$ cat src/rtl/nn_pkg.sv
// Shared definitions for the binary fully-connected layer engine: FSM state
// encoding and the width/capacity helpers derived from the layer shape.
package nn_pkg;

    typedef enum logic [2:0] {
        ST_IDLE  = 3'd0,
        ST_LOAD  = 3'd1,
        ST_RUN   = 3'd2,
        ST_DRAIN = 3'd3,
        ST_DONE  = 3'd4
    } state_t;

    // Signed accumulator width able to hold +/-n_in.
    function automatic int unsigned acc_width(input int unsigned n_in);
        return $clog2(n_in) + 2;
    endfunction

    // Number of LANES-wide w words that make up the whole layer.
    function automatic int unsigned w_capacity(input int unsigned n_in,
                                               input int unsigned n_out,
                                               input int unsigned lanes);
        return (n_in * n_out) / lanes;
    endfunction

    // Bits needed to index 0..n-1, never less than one.
    function automatic int unsigned cnt_width(input int unsigned n);
        return (n > 1) ? $clog2(n) : 1;
    endfunction

endpackage

$ cat src/rtl/nn_xnor_acc.sv
// LANES-wide XNOR accumulator: each enabled beat adds +1 to a lane when x
// matches that lane's weight bit and -1 otherwise. clr restarts from zero on
// the same beat. Optional NN_ACC_OUT_EN exposes the next accumulator value.
module nn_xnor_acc
#(
    parameter int unsigned LANES = 4,
    parameter int unsigned ACC_W = 12
) (
    input  logic             clk,
    input  logic             rst,
    input  logic             clr,
    input  logic             en,
    input  logic             x,
    input  logic [LANES-1:0] w,
    output logic [LANES-1:0] sign_c
`ifdef NN_ACC_OUT_EN
    ,
    output logic [LANES*ACC_W-1:0] acc_next_c
`endif
);

    logic [LANES-1:0][ACC_W-1:0] acc;
    logic [LANES-1:0][ACC_W-1:0] acc_nxt;

    // Next accumulator per lane and its non-negative flag.
    always_comb begin
        acc_nxt = '0;
        sign_c  = '0;
        for (int k = 0; k < int'(LANES); k++) begin
            acc_nxt[k] = (clr ? ACC_W'(0) : acc[k])
                       + ((x == w[k]) ? ACC_W'(1) : {ACC_W{1'b1}});
            sign_c[k]  = ~acc_nxt[k][ACC_W-1];
        end
    end

`ifdef NN_ACC_OUT_EN
    assign acc_next_c = acc_nxt;
`endif

    // Accumulator register, advanced only on beats carrying valid data.
    always_ff @(posedge clk or negedge rst) begin
        if (!rst) begin
            acc <= '0;
        end else if (en) begin
            acc <= acc_nxt;
        end
    end

endmodule

$ cat src/rtl/nn_layer_engine.sv
// Binary fully-connected layer engine. Loads x/w memories through a
// valid/ready port, then streams an XNOR-popcount pass over LANES neurons
// at a time and emits one sign word per neuron group.
// Optional feature: define NN_ACC_OUT_EN to expose the raw lane accumulators.
module nn_layer_engine
    import nn_pkg::*;
#(
    parameter int unsigned N_IN       = 784,
    parameter int unsigned N_OUT      = 16,
    parameter int unsigned LANES      = 4,
    parameter int unsigned X_ADDR_LEN = 10,
    parameter int unsigned W_ADDR_LEN = 20
) (
    input  logic                               clk,
    input  logic                               rst,
    input  logic                               load_en,
    input  logic                               ld_valid,
    output logic                               ld_ready,
    input  logic                               ld_sel,
    input  logic [LANES-1:0]                   ld_data,
    output logic                               ld_ovf,
    input  logic                               start,
    output logic                               x_we,
    output logic                               w_we,
    output logic [X_ADDR_LEN-1:0]              x_addr,
    output logic [W_ADDR_LEN-1:0]              w_addr,
    output logic                               x_wdata,
    output logic [LANES-1:0]                   w_wdata,
    input  logic                               x_rdata,
    input  logic [LANES-1:0]                   w_rdata,
    output logic                               res_valid,
    output logic [cnt_width(N_OUT/LANES)-1:0]  res_group,
    output logic [LANES-1:0]                   res_data,
    output logic                               busy,
    output logic                               compute_finish
`ifdef NN_ACC_OUT_EN
    ,
    output logic [LANES*acc_width(N_IN)-1:0]   acc_out
`endif
);

    localparam int unsigned ACC_W  = acc_width(N_IN);
    localparam int unsigned N_GRP  = N_OUT / LANES;
    localparam int unsigned GRP_W  = cnt_width(N_GRP);
    localparam int unsigned W_CAP  = w_capacity(N_IN, N_OUT, LANES);
    localparam int unsigned I_W    = cnt_width(N_IN);
    localparam int unsigned XC_W   = $clog2(N_IN + 1);
    localparam int unsigned WC_W   = $clog2(W_CAP + 1);
    localparam logic [I_W-1:0]   I_LAST = I_W'(N_IN - 1);
    localparam logic [GRP_W-1:0] G_LAST = GRP_W'(N_GRP - 1);

    state_t            state;
    logic [XC_W-1:0]   x_cnt;
    logic [WC_W-1:0]   w_cnt;
    logic [I_W-1:0]    cur_i;
    logic [GRP_W-1:0]  cur_g;
    logic              iss_valid;
    logic              dat_valid;
    logic              dat_first;
    logic              dat_last;
    logic [GRP_W-1:0]  dat_group;
    logic              x_room;
    logic              w_room;
    logic [LANES-1:0]  sign_c;
`ifdef NN_ACC_OUT_EN
    logic [LANES*ACC_W-1:0] acc_next_c;
`endif

    // Load handshake: only while loading and the selected memory has room.
    assign x_room   = (x_cnt < XC_W'(N_IN));
    assign w_room   = (w_cnt < WC_W'(W_CAP));
    assign ld_ready = (state == ST_LOAD) && load_en && (ld_sel ? w_room : x_room);

    nn_xnor_acc #(
        .LANES (LANES),
        .ACC_W (ACC_W)
    ) u_acc (
        .clk        (clk),
        .rst        (rst),
        .clr        (dat_first),
        .en         (dat_valid),
        .x          (x_rdata),
        .w          (w_rdata),
        .sign_c     (sign_c)
`ifdef NN_ACC_OUT_EN
        ,
        .acc_next_c (acc_next_c)
`endif
    );

    // Phase FSM with load counters, read-address sequencing and result strobe.
    always_ff @(posedge clk or negedge rst) begin
        if (!rst) begin
            state          <= ST_IDLE;
            x_cnt          <= '0;
            w_cnt          <= '0;
            cur_i          <= '0;
            cur_g          <= '0;
            iss_valid      <= 1'b0;
            dat_valid      <= 1'b0;
            dat_first      <= 1'b0;
            dat_last       <= 1'b0;
            dat_group      <= '0;
            ld_ovf         <= 1'b0;
            x_we           <= 1'b0;
            w_we           <= 1'b0;
            x_addr         <= '0;
            w_addr         <= '0;
            x_wdata        <= 1'b0;
            w_wdata        <= '0;
            res_valid      <= 1'b0;
            res_group      <= '0;
            res_data       <= '0;
            busy           <= 1'b0;
            compute_finish <= 1'b0;
        end else begin
            x_we      <= 1'b0;
            w_we      <= 1'b0;
            res_valid <= 1'b0;
            // Read data lands one cycle after its address was issued.
            dat_valid <= iss_valid;
            dat_first <= (cur_i == '0);
            dat_last  <= (cur_i == I_LAST);
            dat_group <= cur_g;

            case (state)
                ST_IDLE, ST_DONE: begin
                    if (load_en) begin
                        state          <= ST_LOAD;
                        busy           <= 1'b1;
                        compute_finish <= 1'b0;
                        x_cnt          <= '0;
                        w_cnt          <= '0;
                    end else if (start) begin
                        state          <= ST_RUN;
                        busy           <= 1'b1;
                        compute_finish <= 1'b0;
                        cur_i          <= '0;
                        cur_g          <= '0;
                        x_addr         <= '0;
                        w_addr         <= '0;
                        iss_valid      <= 1'b1;
                    end
                end
                ST_LOAD: begin
                    if (!load_en) begin
                        state <= ST_IDLE;
                        busy  <= 1'b0;
                    end
                    if (ld_valid && ld_ready) begin
                        if (ld_sel) begin
                            w_we    <= 1'b1;
                            w_addr  <= W_ADDR_LEN'(w_cnt);
                            w_wdata <= ld_data;
                            w_cnt   <= w_cnt + WC_W'(1);
                        end else begin
                            x_we    <= 1'b1;
                            x_addr  <= X_ADDR_LEN'(x_cnt);
                            x_wdata <= ld_data[0];
                            x_cnt   <= x_cnt + XC_W'(1);
                        end
                    end else if (load_en && ld_valid) begin
                        ld_ovf <= 1'b1;
                    end
                end
                ST_RUN: begin
                    if ((cur_i == I_LAST) && (cur_g == G_LAST)) begin
                        state     <= ST_DRAIN;
                        iss_valid <= 1'b0;
                    end else begin
                        iss_valid <= 1'b1;
                        w_addr    <= w_addr + W_ADDR_LEN'(1);
                        if (cur_i == I_LAST) begin
                            cur_i  <= '0;
                            cur_g  <= cur_g + GRP_W'(1);
                            x_addr <= '0;
                        end else begin
                            cur_i  <= cur_i + I_W'(1);
                            x_addr <= X_ADDR_LEN'(cur_i + I_W'(1));
                        end
                    end
                end
                ST_DRAIN: begin
                    state          <= ST_DONE;
                    busy           <= 1'b0;
                    compute_finish <= 1'b1;
                end
                default: begin
                    state          <= ST_IDLE;
                    busy           <= 1'b0;
                    compute_finish <= 1'b0;
                    iss_valid      <= 1'b0;
                end
            endcase

            if (dat_valid && dat_last) begin
                res_valid <= 1'b1;
                res_group <= dat_group;
                res_data  <= sign_c;
            end
        end
    end

`ifdef NN_ACC_OUT_EN
    // Raw accumulators captured alongside each result word.
    always_ff @(posedge clk or negedge rst) begin
        if (!rst) begin
            acc_out <= '0;
        end else if (dat_valid && dat_last) begin
            acc_out <= acc_next_c;
        end
    end
`endif

endmodule

$ cat config.mk
export PLATFORM = ihp-sg13g2
export DESIGN_NAME = nn_layer_engine
export DESIGN_NICKNAME = d
export VERILOG_FILES = /design/src/rtl/nn_pkg.sv /design/src/rtl/nn_xnor_acc.sv /design/src/rtl/nn_layer_engine.sv
export SDC_FILE = /design/constraint.sdc
export NUM_CORES = 1
export LEC_CHECK = 0
export ABC_CLOCK_PERIOD_IN_PS = 1300
export BUFFER_PORTS_ARGS = -buffer_cell sg13g2_buf_2
export CAP_MARGIN = 0
export CORE_MARGIN = 20
export CORE_UTILIZATION = 40
export CTS_BUF_LIST = sg13g2_buf_2 sg13g2_buf_4 sg13g2_buf_8
export DETAILED_ROUTE_END_ITERATION = 10
export PLACE_DENSITY = 0.56
export SETUP_SLACK_MARGIN = 0.15
export SLEW_MARGIN = 20
export SYNTH_ARGS = -nofsm -noshare
export SYNTH_HDL_FRONTEND = slang
export SYNTH_HIERARCHICAL = 1
export SYNTH_SLANG_ARGS = --single-unit
$ cat constraint.sdc
create_clock -name clk -period 1.3 [get_ports clk]
set_input_delay 0.065 -clock clk [delete_from_list [all_inputs] [get_ports clk]]
set_output_delay 0.065 -clock clk [all_outputs]
set_load 0.02 [all_outputs]
---- Word level (Yosys, flattened, before mapping) ----
Index checks and enable logic that the tools add are counted.
word-level totals
  RAM bits ................................ 0
  memories kept ........................... 0
  register bits ........................... 138
  latch bits .............................. 0
  output and inout port bits .............. 48
  memory bits (read-only) ................. 0
operators by class
  multiplexer cells ....................... 58
  div/mod/pow operators ................... 0
  reduce and logical (&&, ||, !) cells .... 27
  equal/unequal tests ..................... 21
  $add $sub $neg .......................... 9
  bitwise gates (word level) .............. 9
  $mul .................................... 0
  $lt $le $gt $ge ......................... 2
  shifts and indexed selects .............. 0
operators by type and width
  cell                                                             number
  12-bit two-way mux                                               11
  20-bit two-way mux                                               5
  10-bit two-way mux                                               9
  20-bit one-hot mux with 3 select lines                           1
  12-bit adder                                                     4
  10-bit one-hot mux with 2 select lines                           2
  10-bit one-hot mux with 3 select lines                           1
  12-bit one-hot mux with 2 select lines                           1
  10-bit by 1-bit adder with 10-bit output, second input constant  2
  20-bit by 1-bit adder with 20-bit output, second input constant  1
  2-bit inequality test, second input constant                     9
  3-bit AND reduction                                              6
  1-bit two-way mux                                                15
  12-bit by 1-bit adder with 12-bit output, second input constant  1
  12-bit less-than comparator, second input constant               1
  3-bit two-way mux                                                4
  3-bit one-hot mux with 4 select lines                            1
  4-bit AND reduction                                              3
  6-bit AND reduction                                              2
  10-bit == test, second input constant                            1
  10-bit logical NOT                                               1
  10-bit less-than comparator, second input constant               1
  1-bit NOT                                                        9
  1-bit one-hot mux with 3 select lines                            3
  17 further kinds                                                 32

---- Depth between registers and ports, before layout ----
Gate-level depths: netlist (run 1).
  depth after elaboration ................. 6
  gate-level depth with buffers ........... 9
  mapped depth without buffers ............ 7

---- Modules after synthesis ----
Netlist (run 1), hierarchy kept.
modules (own cells, without submodules)
  module           cells an instance  area each (sq um)  times used
  nn_layer_engine  495                8492.7             1
  nn_xnor_acc      640                7924.4             1

---- Least setup slack after synthesis (run 1) ----
Ideal clock, no wire load.
  kind .................................... reg2reg
  from .................................... register cur_i[4]
  to ...................................... register w_addr[12]
  arrival time ............................ 1250 ps
  path buffers ............................ 5
  period minus slack after synthesis ...... 1372 ps
  slack ................................... -72 ps
  required time ........................... 1178 ps
  cell stages (with the launch flop) ...... 10
  library setup time ...................... 122 ps
  cell sequence ........................... dfrbpq_1 buf_4 or4_1 buf_2 or4_1 a221oi_1 buf_2 buf_8 buf_8 o21ai_1
between the ends
  cells in the longest elaborated chain, start to end .. 4
ends and longest elaborated chain
  item                             line                    text
  start: declaration               nn_layer_engine.sv:55   logic [I_W-1:0] cur_i;
  start signal: assignment         nn_layer_engine.sv:178  cur_i <= cur_i + I_W'(1);
  10-bit == test                   nn_layer_engine.sv:167  if ((cur_i == I_LAST) && (cur_g == G_LAST)) begin
  1-bit logical AND                nn_layer_engine.sv:167
  2-bit inequality test (no line)  n/a
  6-bit AND reduction (no line)    n/a
  end signal: assignment           nn_layer_engine.sv:153  w_addr <= W_ADDR_LEN'(w_cnt);
  end signal: assignment           nn_layer_engine.sv:172  w_addr <= w_addr + W_ADDR_LEN'(1);
  end: declaration                 nn_layer_engine.sv:26   output logic [W_ADDR_LEN-1:0] w_addr,
Every way passes these cells.
A chain may end at the register's enable or synchronous reset.

---- Worst setup path after layout (run 1) ----
  from .................................... register state[1]
  to ...................................... register x_cnt[3]
between the ends
  cells in the longest elaborated chain, start to end .. 6
ends and longest elaborated chain
  item                                                        line                                           text
  start: declaration                                          nn_layer_engine.sv:52                          state_t state;
  start signal: assignment                                    nn_layer_engine.sv:94                          state <= ST_IDLE;
  start signal: assignment                                    nn_layer_engine.sv:129                         state <= ST_LOAD;
  start signal: assignment                                    nn_layer_engine.sv:135                         state <= ST_RUN;
  3-bit by 1-bit == test with 1-bit output                    nn_layer_engine.sv:72, nn_layer_engine.sv:126
  1-bit logical AND (2 in a row)                              nn_layer_engine.sv:72                          assign ld_ready = (state == ST_LOAD) && load_en && (ld_sel ? w_room : x_room);
  1-bit logical AND                                           nn_layer_engine.sv:150                         if (ld_valid && ld_ready) begin
  2-bit by 1-bit inequality test with 1-bit output (no line)  n/a
  4-bit AND reduction (no line)                               n/a
  end signal: assignment                                      nn_layer_engine.sv:160                         x_cnt <= x_cnt + XC_W'(1);
  end: declaration                                            nn_layer_engine.sv:53                          logic [XC_W-1:0] x_cnt;
Parallel ways exist; a longest one is shown, timed or not.

==> out/metrics.csv, run 1 <==
stage,metric,value,unit
yosys,syn_area,0.0164,mm²
routing,drcViolationCount,0,
routing,wl_per_cell,24.6,µm
placed_design,gp_congestion,0.514,
timing,fmax,757,MHz
timing,setup_viol,13,
clocking,numClockSinks,138,
timing,rsz0062_at_grt,yes,
timing,drv_fanout,1,
floorplanning,io-pin-count,63,
min_path,hp-class,in2async,
global_routing,antenna_found_initial,0,
floorplanning,nWellTaps,0,
floorplanning,die_area,0.0589,mm²
routing,drt_pass1_iterations,5,
global_routing,grt_pass1_vias,9369,
timing,slew_headroom,88.9,%
clocking,path_clk_slew,30,ps
routing,drtAntennaViolNets,0,
clocking,cts_made_buffers,49,
clocking,ctsRootBufferMaster,buf_8,
layout,final_util,53.7,%
worst_setup_path,critical_path_class,reg2reg,
timing,worst_slack,-21.7,ps
outcome,status,"complete, but fails checks",
layout,n_antenna_cell,0,
placed_design,hpwlAfterDp,26400,µm
yosys,yosysWarnings,4,
yosys,syn_inst,1135,
worst_setup_path,crit_fanout,8,
worst_setup_path,end_kind,flip-flop,
global_routing,grt_first_pass_wirelength,57800,µm
global_routing,grt_usage,8.07,%
power_and_ir_drop,peakVddDrop,30600,µV
yosys,avgSynthCellArea,14.5,µm²
worst_setup_path,cp_data_arrival_time,1490,ps
layout,nNetsFinal,1516,
layout,area_delta_synth_final,30.0,%
global_routing,grt-ovfl-total,0,
floorplanning,initial_utilization,41.3,%
worst_setup_path,start_kind,flip-flop,
power_and_ir_drop,p_per_area,940,mW/mm²
layout,drive_gt1_share,22.8,%
yosys,seq_area_frac_synth,41.2,%
floorplanning,fp.dieW,243,µm
job,maxCapViolCount,0,
yosys,ys_ff_latch,138,
routing,viasPerCell,6.27,
clocking,ctsHtreeMaxLevel,5,
power_and_ir_drop,leakage,1290,nW
layout,final_cell_mix,"241 x buf_1, 140 x o21ai_1, 131 x buf_2",
timing,worst_clock_skew,11.0,ps
clocking,tritoncts,built,
floorplanning,die_y,243,µm
clocking,clock_path_buffers,3,
timing,fin_crit,1320,ps
placed_design,io_buffers,62,
clocking,clk_latency,310,ps
layout,final_common_cell,buf_1,
routing,num_vias,9465,
outcome,violations,"fanout limit, setup timing",
routing,wl,37200,µm
yosys,syn-num-nets,1150,
worst_setup_path,cp.required,1470,ps
yosys,synth_cell_types,34,
global_routing,grt_max_degree,17,
timing,worst_pin_slew,277,ps
routing,initialDrtViolationCount,652,
timing,hold_viol_final,0,
layout,fill_cells,2258,
floorplanning,fp-row-count,52,
yosys,synth-main-ff-cell,dfrbpq_1,
timing,timing.final.crit_share,102,%
floorplanning,core-area,0.0397,mm²
timing,slew_violations,0,
placed_design,dp_slack,-90.3,ps
-- report_power, final --
group	internal, mW	switching, mW	total (mW)
registers	7.28	0.601	7.88
logic	3.66	4.28	7.94
clock network	2.79	1.44	4.23
total	13.7	6.32	20.1
-- cell usage after synthesis (27+ instances only) --
| cell type | instances | share of area [%] |
|---|---|---|
| a21o_1 | 34 | 2.6 |
| a21oi_1 | 88 | 4.9 |
| a22oi_1 | 37 | 2.4 |
| and2_1 | 27 | 1.5 |
| buf_1 | 70 | 3.1 |
| dfrbpq_1 | 138 | 41 |
| inv_1 | 46 | 1.5 |
| mux2_1 | 31 | 3.4 |
| nand2_1 | 100 | 4.4 |
| nand3_1 | 52 | 2.9 |
| nand4_1 | 30 | 2.0 |
| nor2_1 | 99 | 4.4 |
| nor3_1 | 40 | 2.2 |
| o21ai_1 | 140 | 7.7 |
-- layout make-up --
type / instances / area [µm²] / area share (%)
Multi-Input combinational cell: 840 / 8830 / 41.4
Clock buffer: 50 / 1160 / 5.46
Sequential cell: 138 / 6800 / 31.9
Inverter: 47 / 276 / 1.29
Timing Repair Buffer: 425 / 4210 / 19.7
Clock inverter: 10 / 54.4 / 0.255
-- path summary, 6_finish.rpt --
kind	cells past startpoint	slack [ps]	end	start
min in group clk	5	100	state[1]$_DFFE_PN0P_	load_en
setup reg to reg	9	-20	x_cnt[3]$_DFFE_PN0P_	state[1]$_DFFE_PN0P_
max in group asynchronous	4	780	cur_i[2]$_DFFE_PN0P_	rst
hold / removal	1	60	w_addr[11]$_DFFE_PN0P_	rst
hold reg to reg	0	220	dat_valid$_DFF_PN0_	iss_valid$_DFFE_PN0P_
setup / recovery	9	-20	x_cnt[3]$_DFFE_PN0P_	state[1]$_DFFE_PN0P_
-- state kept, by name (all words and copies together), names as in the netlist, 2 cells and up --
register and flops:
x_cnt 10, res_group 2, w_wdata 4, x_addr 10, w_addr 20, dat_group 2, res_data 4, cur_i 10
w_cnt 12, cur_g 2, state 3, u_acc/acc 48
-- layer usage --
metal	share of wire (%)	up-vias	wire, µm	track usage [%]
Metal2	53	4360	19700	19.7
Metal1	-	4873	-	-
Metal4	3.1	0	1170	0.0223
Metal3	44	232	16300	13.3
Metal5	0	-	0	0
-- kinds of logic (layout without fill, tap and decap cells) --
group | after synthesis | count (layout) | synth area share [%]
mux | 31 | 31 | 3.43
xor+xnor | 23 | 23 | 2.03
flops | 138 | 138 | 41.2
compound gates | 309 | 309 | 18.6
simple gates | 477 | 477 | 27.1
buf+inv | 157 | 532 | 7.67
-- metrics by stage --
| stage | cell area (µm²) | setup TNS (ps) | cells | total power [mW] | hold WS (ps) |
|---|---|---|---|---|---|
| after floorplan | 16700 | -117 | 1135 | 12.4 | 162 |
| after global placement | 18400 | -472 | 1370 | 14.1 | 214 |
| after detailed placement | 18400 | -1070 | 1372 | 14.2 | 218 |
| after CTS | 20500 | -193 | 1471 | 19.1 | 30.0 |
| after global routing | 21300 | -4070 | 1510 | 21.2 | 51.6 |
| final | 21300 | -151 | 1510 | 20.1 | 60.6 |
-- worst max-delay path, cell delays in order (launching register included) --
cell,delay (ps)
dfrbpq_2,200
nand3b_1,120
buf_1,80
or2_1,110
or4_1,290
buf_8,120
inv_8,40
buf_1,70
nand3b_1,100
o21ai_1,60
-- timing repair --
action                                  CTS  global route
endpoints found under the setup margin  103           110
resized for setup                        90            94
endpoints found under the hold margin     7             0
hold buffers                              5             0
setup buffers                            34            39
pin swaps                                54            82
(Power assumes the default switching activity.)
==> inputs of run 2 (changes only) <==
--- a/config.mk
+++ b/config.mk
@@ -9,10 +9,10 @@
 export BUFFER_PORTS_ARGS = -buffer_cell sg13g2_buf_2
 export CAP_MARGIN = 0
 export CORE_MARGIN = 20
-export CORE_UTILIZATION = 40
+export CORE_UTILIZATION = 45
 export CTS_BUF_LIST = sg13g2_buf_2 sg13g2_buf_4 sg13g2_buf_8
 export DETAILED_ROUTE_END_ITERATION = 10
-export PLACE_DENSITY = 0.56
+export PLACE_DENSITY = 0.63
 export SETUP_SLACK_MARGIN = 0.15
 export SLEW_MARGIN = 20
 export SYNTH_ARGS = -nofsm -noshare
==> run 2 against run 1 <==
The run still ends with fanout limit, setup timing unresolved. Via count up 0.74%. Global-route usage up 0.54 points. Sequential share of layout area up 0.052 points. Worst hold slack better by 18 ps. Non-clock buffer count down 11. Fmax down 4.1%. Register-to-register slack worse by 60 ps. Cell count down 0.73%. Sequential cell count unchanged. First-iteration DRC count down 21%. Critical path type unchanged. Largest cell class unchanged.
==> out/metrics.csv, run 2 (synthesized netlist as in run 1, its figures left out) <==
stage,metric,value,unit
outcome,status,"complete, but fails checks",
outcome,violations,"fanout limit, setup timing",
layout,nNetsFinal,1505,
timing,worst_pin_slew,297,ps
power_and_ir_drop,peakVddDrop,15600,µV
floorplanning,fp-row-count,49,
routing,drtAntennaViolNets,0,
global_routing,antenna_found_initial,0,
global_routing,grt_pass1_vias,9159,
placed_design,hpwlAfterDp,26000,µm
timing,fin_setup_tns,-1600,ps
layout,drive_gt1_share,22.7,%
layout,n_antenna_cell,0,
timing,timing.final.crit_share,106,%
floorplanning,die_area,0.0534,mm²
clocking,tritoncts,built,
power_and_ir_drop,p_per_area,938,mW/mm²
floorplanning,io-pin-count,63,
timing,setup_viol,33,
global_routing,use_metal3,13.5,%
worst_setup_path,start_kind,flip-flop,
placed_design,io_buffers,62,
timing,fin_crit,1380,ps
timing,worst_slack,-78.0,ps
timing,worst_clock_skew,10.1,ps
clocking,numClockSinks,138,
timing,slew_headroom,88.2,%
layout,final_common_cell,buf_1,
routing,wl_per_cell,24.3,µm
worst_setup_path,r2r-start,cur_i[5]$_DFFE_PN0P_,
clocking,clock_path_buffers,3,
global_routing,grt_usage,8.61,%
floorplanning,initial_utilization,46.5,%
min_path,hp-class,in2async,
layout,largestRegisters,"u_acc/acc: 48 flops, w_addr: 20 flops, w_cnt: 12 flops",
routing,drt_pass1_iterations,5,
layout,regMostFlops,u_acc/acc,
placed_design,gp_congestion,0.512,
worst_setup_path,cp.required,1470,ps
global_routing,grt_first_pass_wirelength,56600,µm
power_and_ir_drop,finalPower,20.0,mW
global_routing,metal2_usage,21.7,%
timing,hold_slack,78.4,ps
worst_setup_path,r2r_cells,7,
worst_setup_path,crit_fanout,7,
clocking,ctsHtreeMaxLevel,5,
layout,largest_reg_flops,48,
worst_setup_path,critical_path_class,reg2reg,
clocking,ctsRootBufferMaster,buf_8,
floorplanning,core-area,0.0353,mm²
timing,drv_fanout,1,
power_and_ir_drop,leakage,1020,nW
routing,initialDrtViolationCount,517,
floorplanning,nWellTaps,0,
routing,wl,36400,µm
timing,hold_viol_final,0,
global_routing,grt-ovfl-total,0,
routing,num_vias,9535,
clocking,path_clk_slew,30,ps
floorplanning,fp.dieW,231,µm
layout,final_cell_mix,"232 x buf_1, 140 x o21ai_1, 120 x buf_2",
floorplanning,die_y,231,µm
routing,drcViolationCount,0,
timing,rsz0062_at_grt,yes,
global_routing,top_usage_layer,Metal2,
timing,slew_violations,0,
layout,layout.cells.non_filler,1499,
layout,area_delta_synth_final,29.8,%
worst_setup_path,reg2reg_slack,-80,ps
timing,fmax,726,MHz
routing,viasPerCell,6.36,
global_routing,metal4_usage,0.0893,%
worst_setup_path,cp_data_arrival_time,1550,ps
layout,fill_cells,1857,
global_routing,grt_max_degree,17,
job,maxCapViolCount,0,
clocking,clk_latency,300,ps
worst_setup_path,reg2reg_to,w_addr[5]$_DFFE_PN0P_,
placed_design,dp.cells,1362,
clocking,cts_made_buffers,49,
worst_setup_path,end_kind,flip-flop,
## run 2: changes by cell type in the layout (fill, tap and decap cells not counted), moves of 2 or more
cell and change:
nor4_2 -2, buf_16 -2, nor4_1 +2, buf_1 -9, buf_2 -11, a21oi_2 -2, a21oi_1 +2, buf_8 +11
## run 2: critical path: stages (launching register included)
cell and delay (ps):
dfrbpq_1 170, or4_1 210, or4_1 260, a221oi_1 170, buf_4 200, buf_2 130, o21ai_1 70, o21ai_1 40
## run 2: cell type report
type / instances / area, µm² / share of cell area (%)
inverter: 47 / 272 / 1.28
clock inverter: 10 / 54.4 / 0.255
multi-input combinational: 840 / 8790 / 41.3
sequential: 138 / 6800 / 31.9
clock buffer: 50 / 1160 / 5.47
timing repair buffer: 414 / 4220 / 19.8
## run 2: worst max-delay path by stage
stage                               startpoint                   endpoint  slack, ps  cells after the start
after global routing      cur_i[5]$_DFFE_PN0P_     w_addr[15]$_DFFE_PN0P_       -200                      7
after global placement                 x_rdata  u_acc/acc[34]$_DFFE_PN0P_        -50                      8
after CTS                 cur_i[1]$_DFFE_PN0P_     w_addr[16]$_DFFE_PN0P_        -40                      7
final                     cur_i[5]$_DFFE_PN0P_      w_addr[5]$_DFFE_PN0P_        -80                      7
after floorplan           cur_i[1]$_DFFE_PN0P_     w_addr[13]$_DFFE_PN0P_        -20                      9
after detailed placement               x_rdata  u_acc/acc[34]$_DFFE_PN0P_        -60                      8
## run 2: through the flow
step / worst slack, ps / cell area (µm²) / util, %
after floorplan: -16.7 / 16700 / -
after global placement: -52.3 / 18300 / 51.9
after detailed placement: -57.1 / 18300 / 51.9
after CTS: -43.8 / 20300 / 57.4
after global routing: -204 / 21300 / 60.4
final: -78.0 / 21300 / 60.4
## run 2: power breakdown
group | internal, mW | switching [mW] | total [mW]
clock | 2.79 | 1.42 | 4.22
combinational | 3.67 | 4.20 | 7.87
sequential | 7.28 | 0.626 | 7.91
## run 2: layer usage
layer	up-vias	wire (µm)
Metal1	4863	-
Metal2	4333	19200
Metal3	336	15500
Metal4	3	1730
Metal5	-	18
## run 2: timing repair
item,in CTS,in global routing
setup buffers,31,41
pin swaps,69,106
gates resized for setup,78,123
cloned,0,0
endpoints found under the hold margin,6,0
setup endpoints to repair,96,110
hold buffers,5,0
==> inputs of run 3 (changes only) <==
--- a/config.mk
+++ b/config.mk
@@ -11,8 +11,9 @@
 export CORE_MARGIN = 20
 export CORE_UTILIZATION = 45
 export CTS_BUF_LIST = sg13g2_buf_2 sg13g2_buf_4 sg13g2_buf_8
+export CTS_CLUSTER_DIAMETER = 30
 export DETAILED_ROUTE_END_ITERATION = 10
-export PLACE_DENSITY = 0.63
+export PLACE_DENSITY_LB_ADDON = 0.08
 export SETUP_SLACK_MARGIN = 0.15
 export SLEW_MARGIN = 20
 export SYNTH_ARGS = -nofsm -noshare
==> run 3 against run 2 <==
The flow still finishes with violations (fanout limit, setup timing). Combinational power grew 3.2%. Clock power is essentially flat. Worst setup slack gained 57 ps. Total power grew 1.3%. Register-to-register slack gained 60 ps. Clock skew is essentially flat. Clock-buffer cell count shrank 1. Global-route usage is essentially flat. Sequential power is essentially flat. Non-clock buffer count grew 45. Critical endpoint is now w_addr[7]$_DFFE_PN0P_. Highest routed layer unchanged.
==> out/metrics.csv, run 3 (synthesized netlist as in run 1, its figures left out) <==
stage,metric,value,unit
worst_setup_path,end_kind,flip-flop,
routing,num_vias,9429,
power_and_ir_drop,p_switching,6.30,mW
floorplanning,die_y,231,µm
global_routing,antenna_found_initial,0,
global_routing,grt_max_degree,17,
routing,drcViolationCount,0,
global_routing,grt_first_pass_wirelength,56800,µm
layout,largestRegisters,"u_acc/acc: 48 flops, w_addr: 20 flops, w_cnt: 12 flops",
clocking,cts_made_buffers,49,
timing,worst_clock_skew,9.90,ps
routing,viasPerCell,6.11,
layout,layout.cells.non_filler,1543,
clocking,numClockSinks,138,
worst_setup_path,start_kind,flip-flop,
worst_setup_path,reg2reg_slack,-20,ps
worst_setup_path,critical_path_class,reg2reg,
floorplanning,fp-row-count,49,
timing,timing.final.crit_share,102,%
clocking,path_clk_slew,30,ps
timing,worst_pin_slew,270,ps
worst_setup_path,crit_fanout,8,
clocking,ctsHtreeMaxLevel,5,
outcome,status,"complete, but fails checks",
timing,rsz0062_at_grt,yes,
clocking,tritoncts,built,
power_and_ir_drop,leakage,998,nW
clocking,clk_latency,310,ps
global_routing,grt_usage,8.64,%
floorplanning,die_area,0.0534,mm²
floorplanning,nWellTaps,0,
worst_setup_path,cp_data_arrival_time,1510,ps
power_and_ir_drop,peakVddDrop,13900,µV
placed_design,io_buffers,62,
layout,final_common_cell,buf_1,
routing,initialDrtViolationCount,440,
power_and_ir_drop,swShare,31.1,%
routing,drt_pass1_iterations,4,
layout,n_antenna_cell,0,
clocking,clock_path_buffers,3,
global_routing,grt-ovfl-total,0,
timing,slew_violations,0,
floorplanning,io-pin-count,63,
routing,wl_per_cell,23.4,µm
timing,setup_viol,13,
timing,hold_viol_final,0,
timing,fin_crit,1320,ps
routing,drtAntennaViolNets,0,
layout,nNetsFinal,1550,
worst_setup_path,cp.required,1490,ps
layout,regMostFlops,u_acc/acc,
power_and_ir_drop,combPwrFrac,40.1,%
global_routing,grt_pass1_vias,9421,
routing,wl,36100,µm
timing,fmax,757,MHz
layout,drive_gt1_share,23.5,%
placed_design,hpwlAfterDp,25900,µm
layout,largest_reg_flops,48,
outcome,violations,"fanout limit, setup timing",
layout,final_cell_mix,"257 x buf_1, 140 x o21ai_1, 137 x buf_2",
placed_design,gp_congestion,0.513,
min_path,hp-class,in2reg,
clocking,ctsRootBufferMaster,buf_8,
power_and_ir_drop,pwr-share-seq,39.1,%
power_and_ir_drop,intPower,14.0,mW
power_and_ir_drop,clockPowerShare,20.9,%
timing,drv_fanout,1,
floorplanning,initial_utilization,46.5,%
layout,final_util,61.8,%
power_and_ir_drop,p_per_area,928,mW/mm²
floorplanning,core-area,0.0353,mm²
floorplanning,fp.dieW,231,µm
placed_design,dp.cells,1375,
job,maxCapViolCount,0,
layout,area_delta_synth_final,32.9,%
timing,slew_headroom,89.2,%
timing,worst_slack,-21.0,ps
run 3: cell type report:
cell class | instances | area [µm²]
repair buffers | 459 | 4690
clock buffers | 49 | 1160
inverters | 47 | 285
fillers | 1847 | 13500
clock inverters | 10 | 54.4
multi-input cells | 840 | 8830
flip-flops and latches | 138 | 6810
run 3: critical path, cell delays in order, from the launching register on:
cell,delay [ps]
dfrbpq_1,180
nand4_1,150
or4_1,270
a221oi_1,150
buf_4,150
buf_16,80
buf_16,70
buf_8,60
o21ai_1,50
nand2b_1,40
run 3: power groups by stage:
| stage | registers [mW] | logic [mW] | clock network [mW] |
|---|---|---|---|
| floorplan | 7.63 | 4.75 | 0 |
| CTS | 7.89 | 7.21 | 4.28 |
| finish | 7.91 | 8.12 | 4.22 |
| detailed placement | 7.90 | 6.22 | 0 |
| global route | 8.02 | 8.84 | 4.49 |
| global placement | 7.90 | 6.18 | 0 |
run 3: per-layer routing:
metal	global-route usage [%]	vias to the layer above	routed length (µm)
Metal5	0	-	1
Metal4	0.114	2	1280
Metal1	-	4946	-
Metal2	21.3	4245	19200
Metal3	14.0	236	15700
run 3: worst paths after layout:
path | start | end | depth (start not counted)
worst max register to register | cur_i[3]$_DFFE_PN0P_ | w_addr[7]$_DFFE_PN0P_ | 9
worst min register to register | iss_valid$_DFFE_PN0P_ | dat_valid$_DFF_PN0_ | 0
min in group asynchronous | rst | w_addr[8]$_DFFE_PN0P_ | 2
max in group asynchronous | rst | res_group[1]$_DFFE_PN0P_ | 3
worst max-delay path | cur_i[3]$_DFFE_PN0P_ | w_addr[7]$_DFFE_PN0P_ | 9
worst min-delay path | load_en | state[1]$_DFFE_PN0P_ | 5
run 3: repair_timing:
item,in CTS,in global routing
pin swaps,83,103
setup buffers,53,51
resized for setup,113,116
setup endpoints to repair,107,117
hold buffers,5,0
endpoints found under the hold margin,7,0
run 3: through the flow:
stage	setup TNS (ps)	setup WS (ps)	hold WS, ps	area (µm²)	power (mW)
after detailed placement	-1740	-205	222	18400	14.1
after floorplan	-117	-16.7	162	16700	12.4
after global routing	-3810	-121	87.8	21800	21.4
after CTS	-1590	-88.5	32.9	20800	19.4
final	-98.3	-21.0	102	21800	20.3
after global placement	-939	-74.4	215	18400	14.1
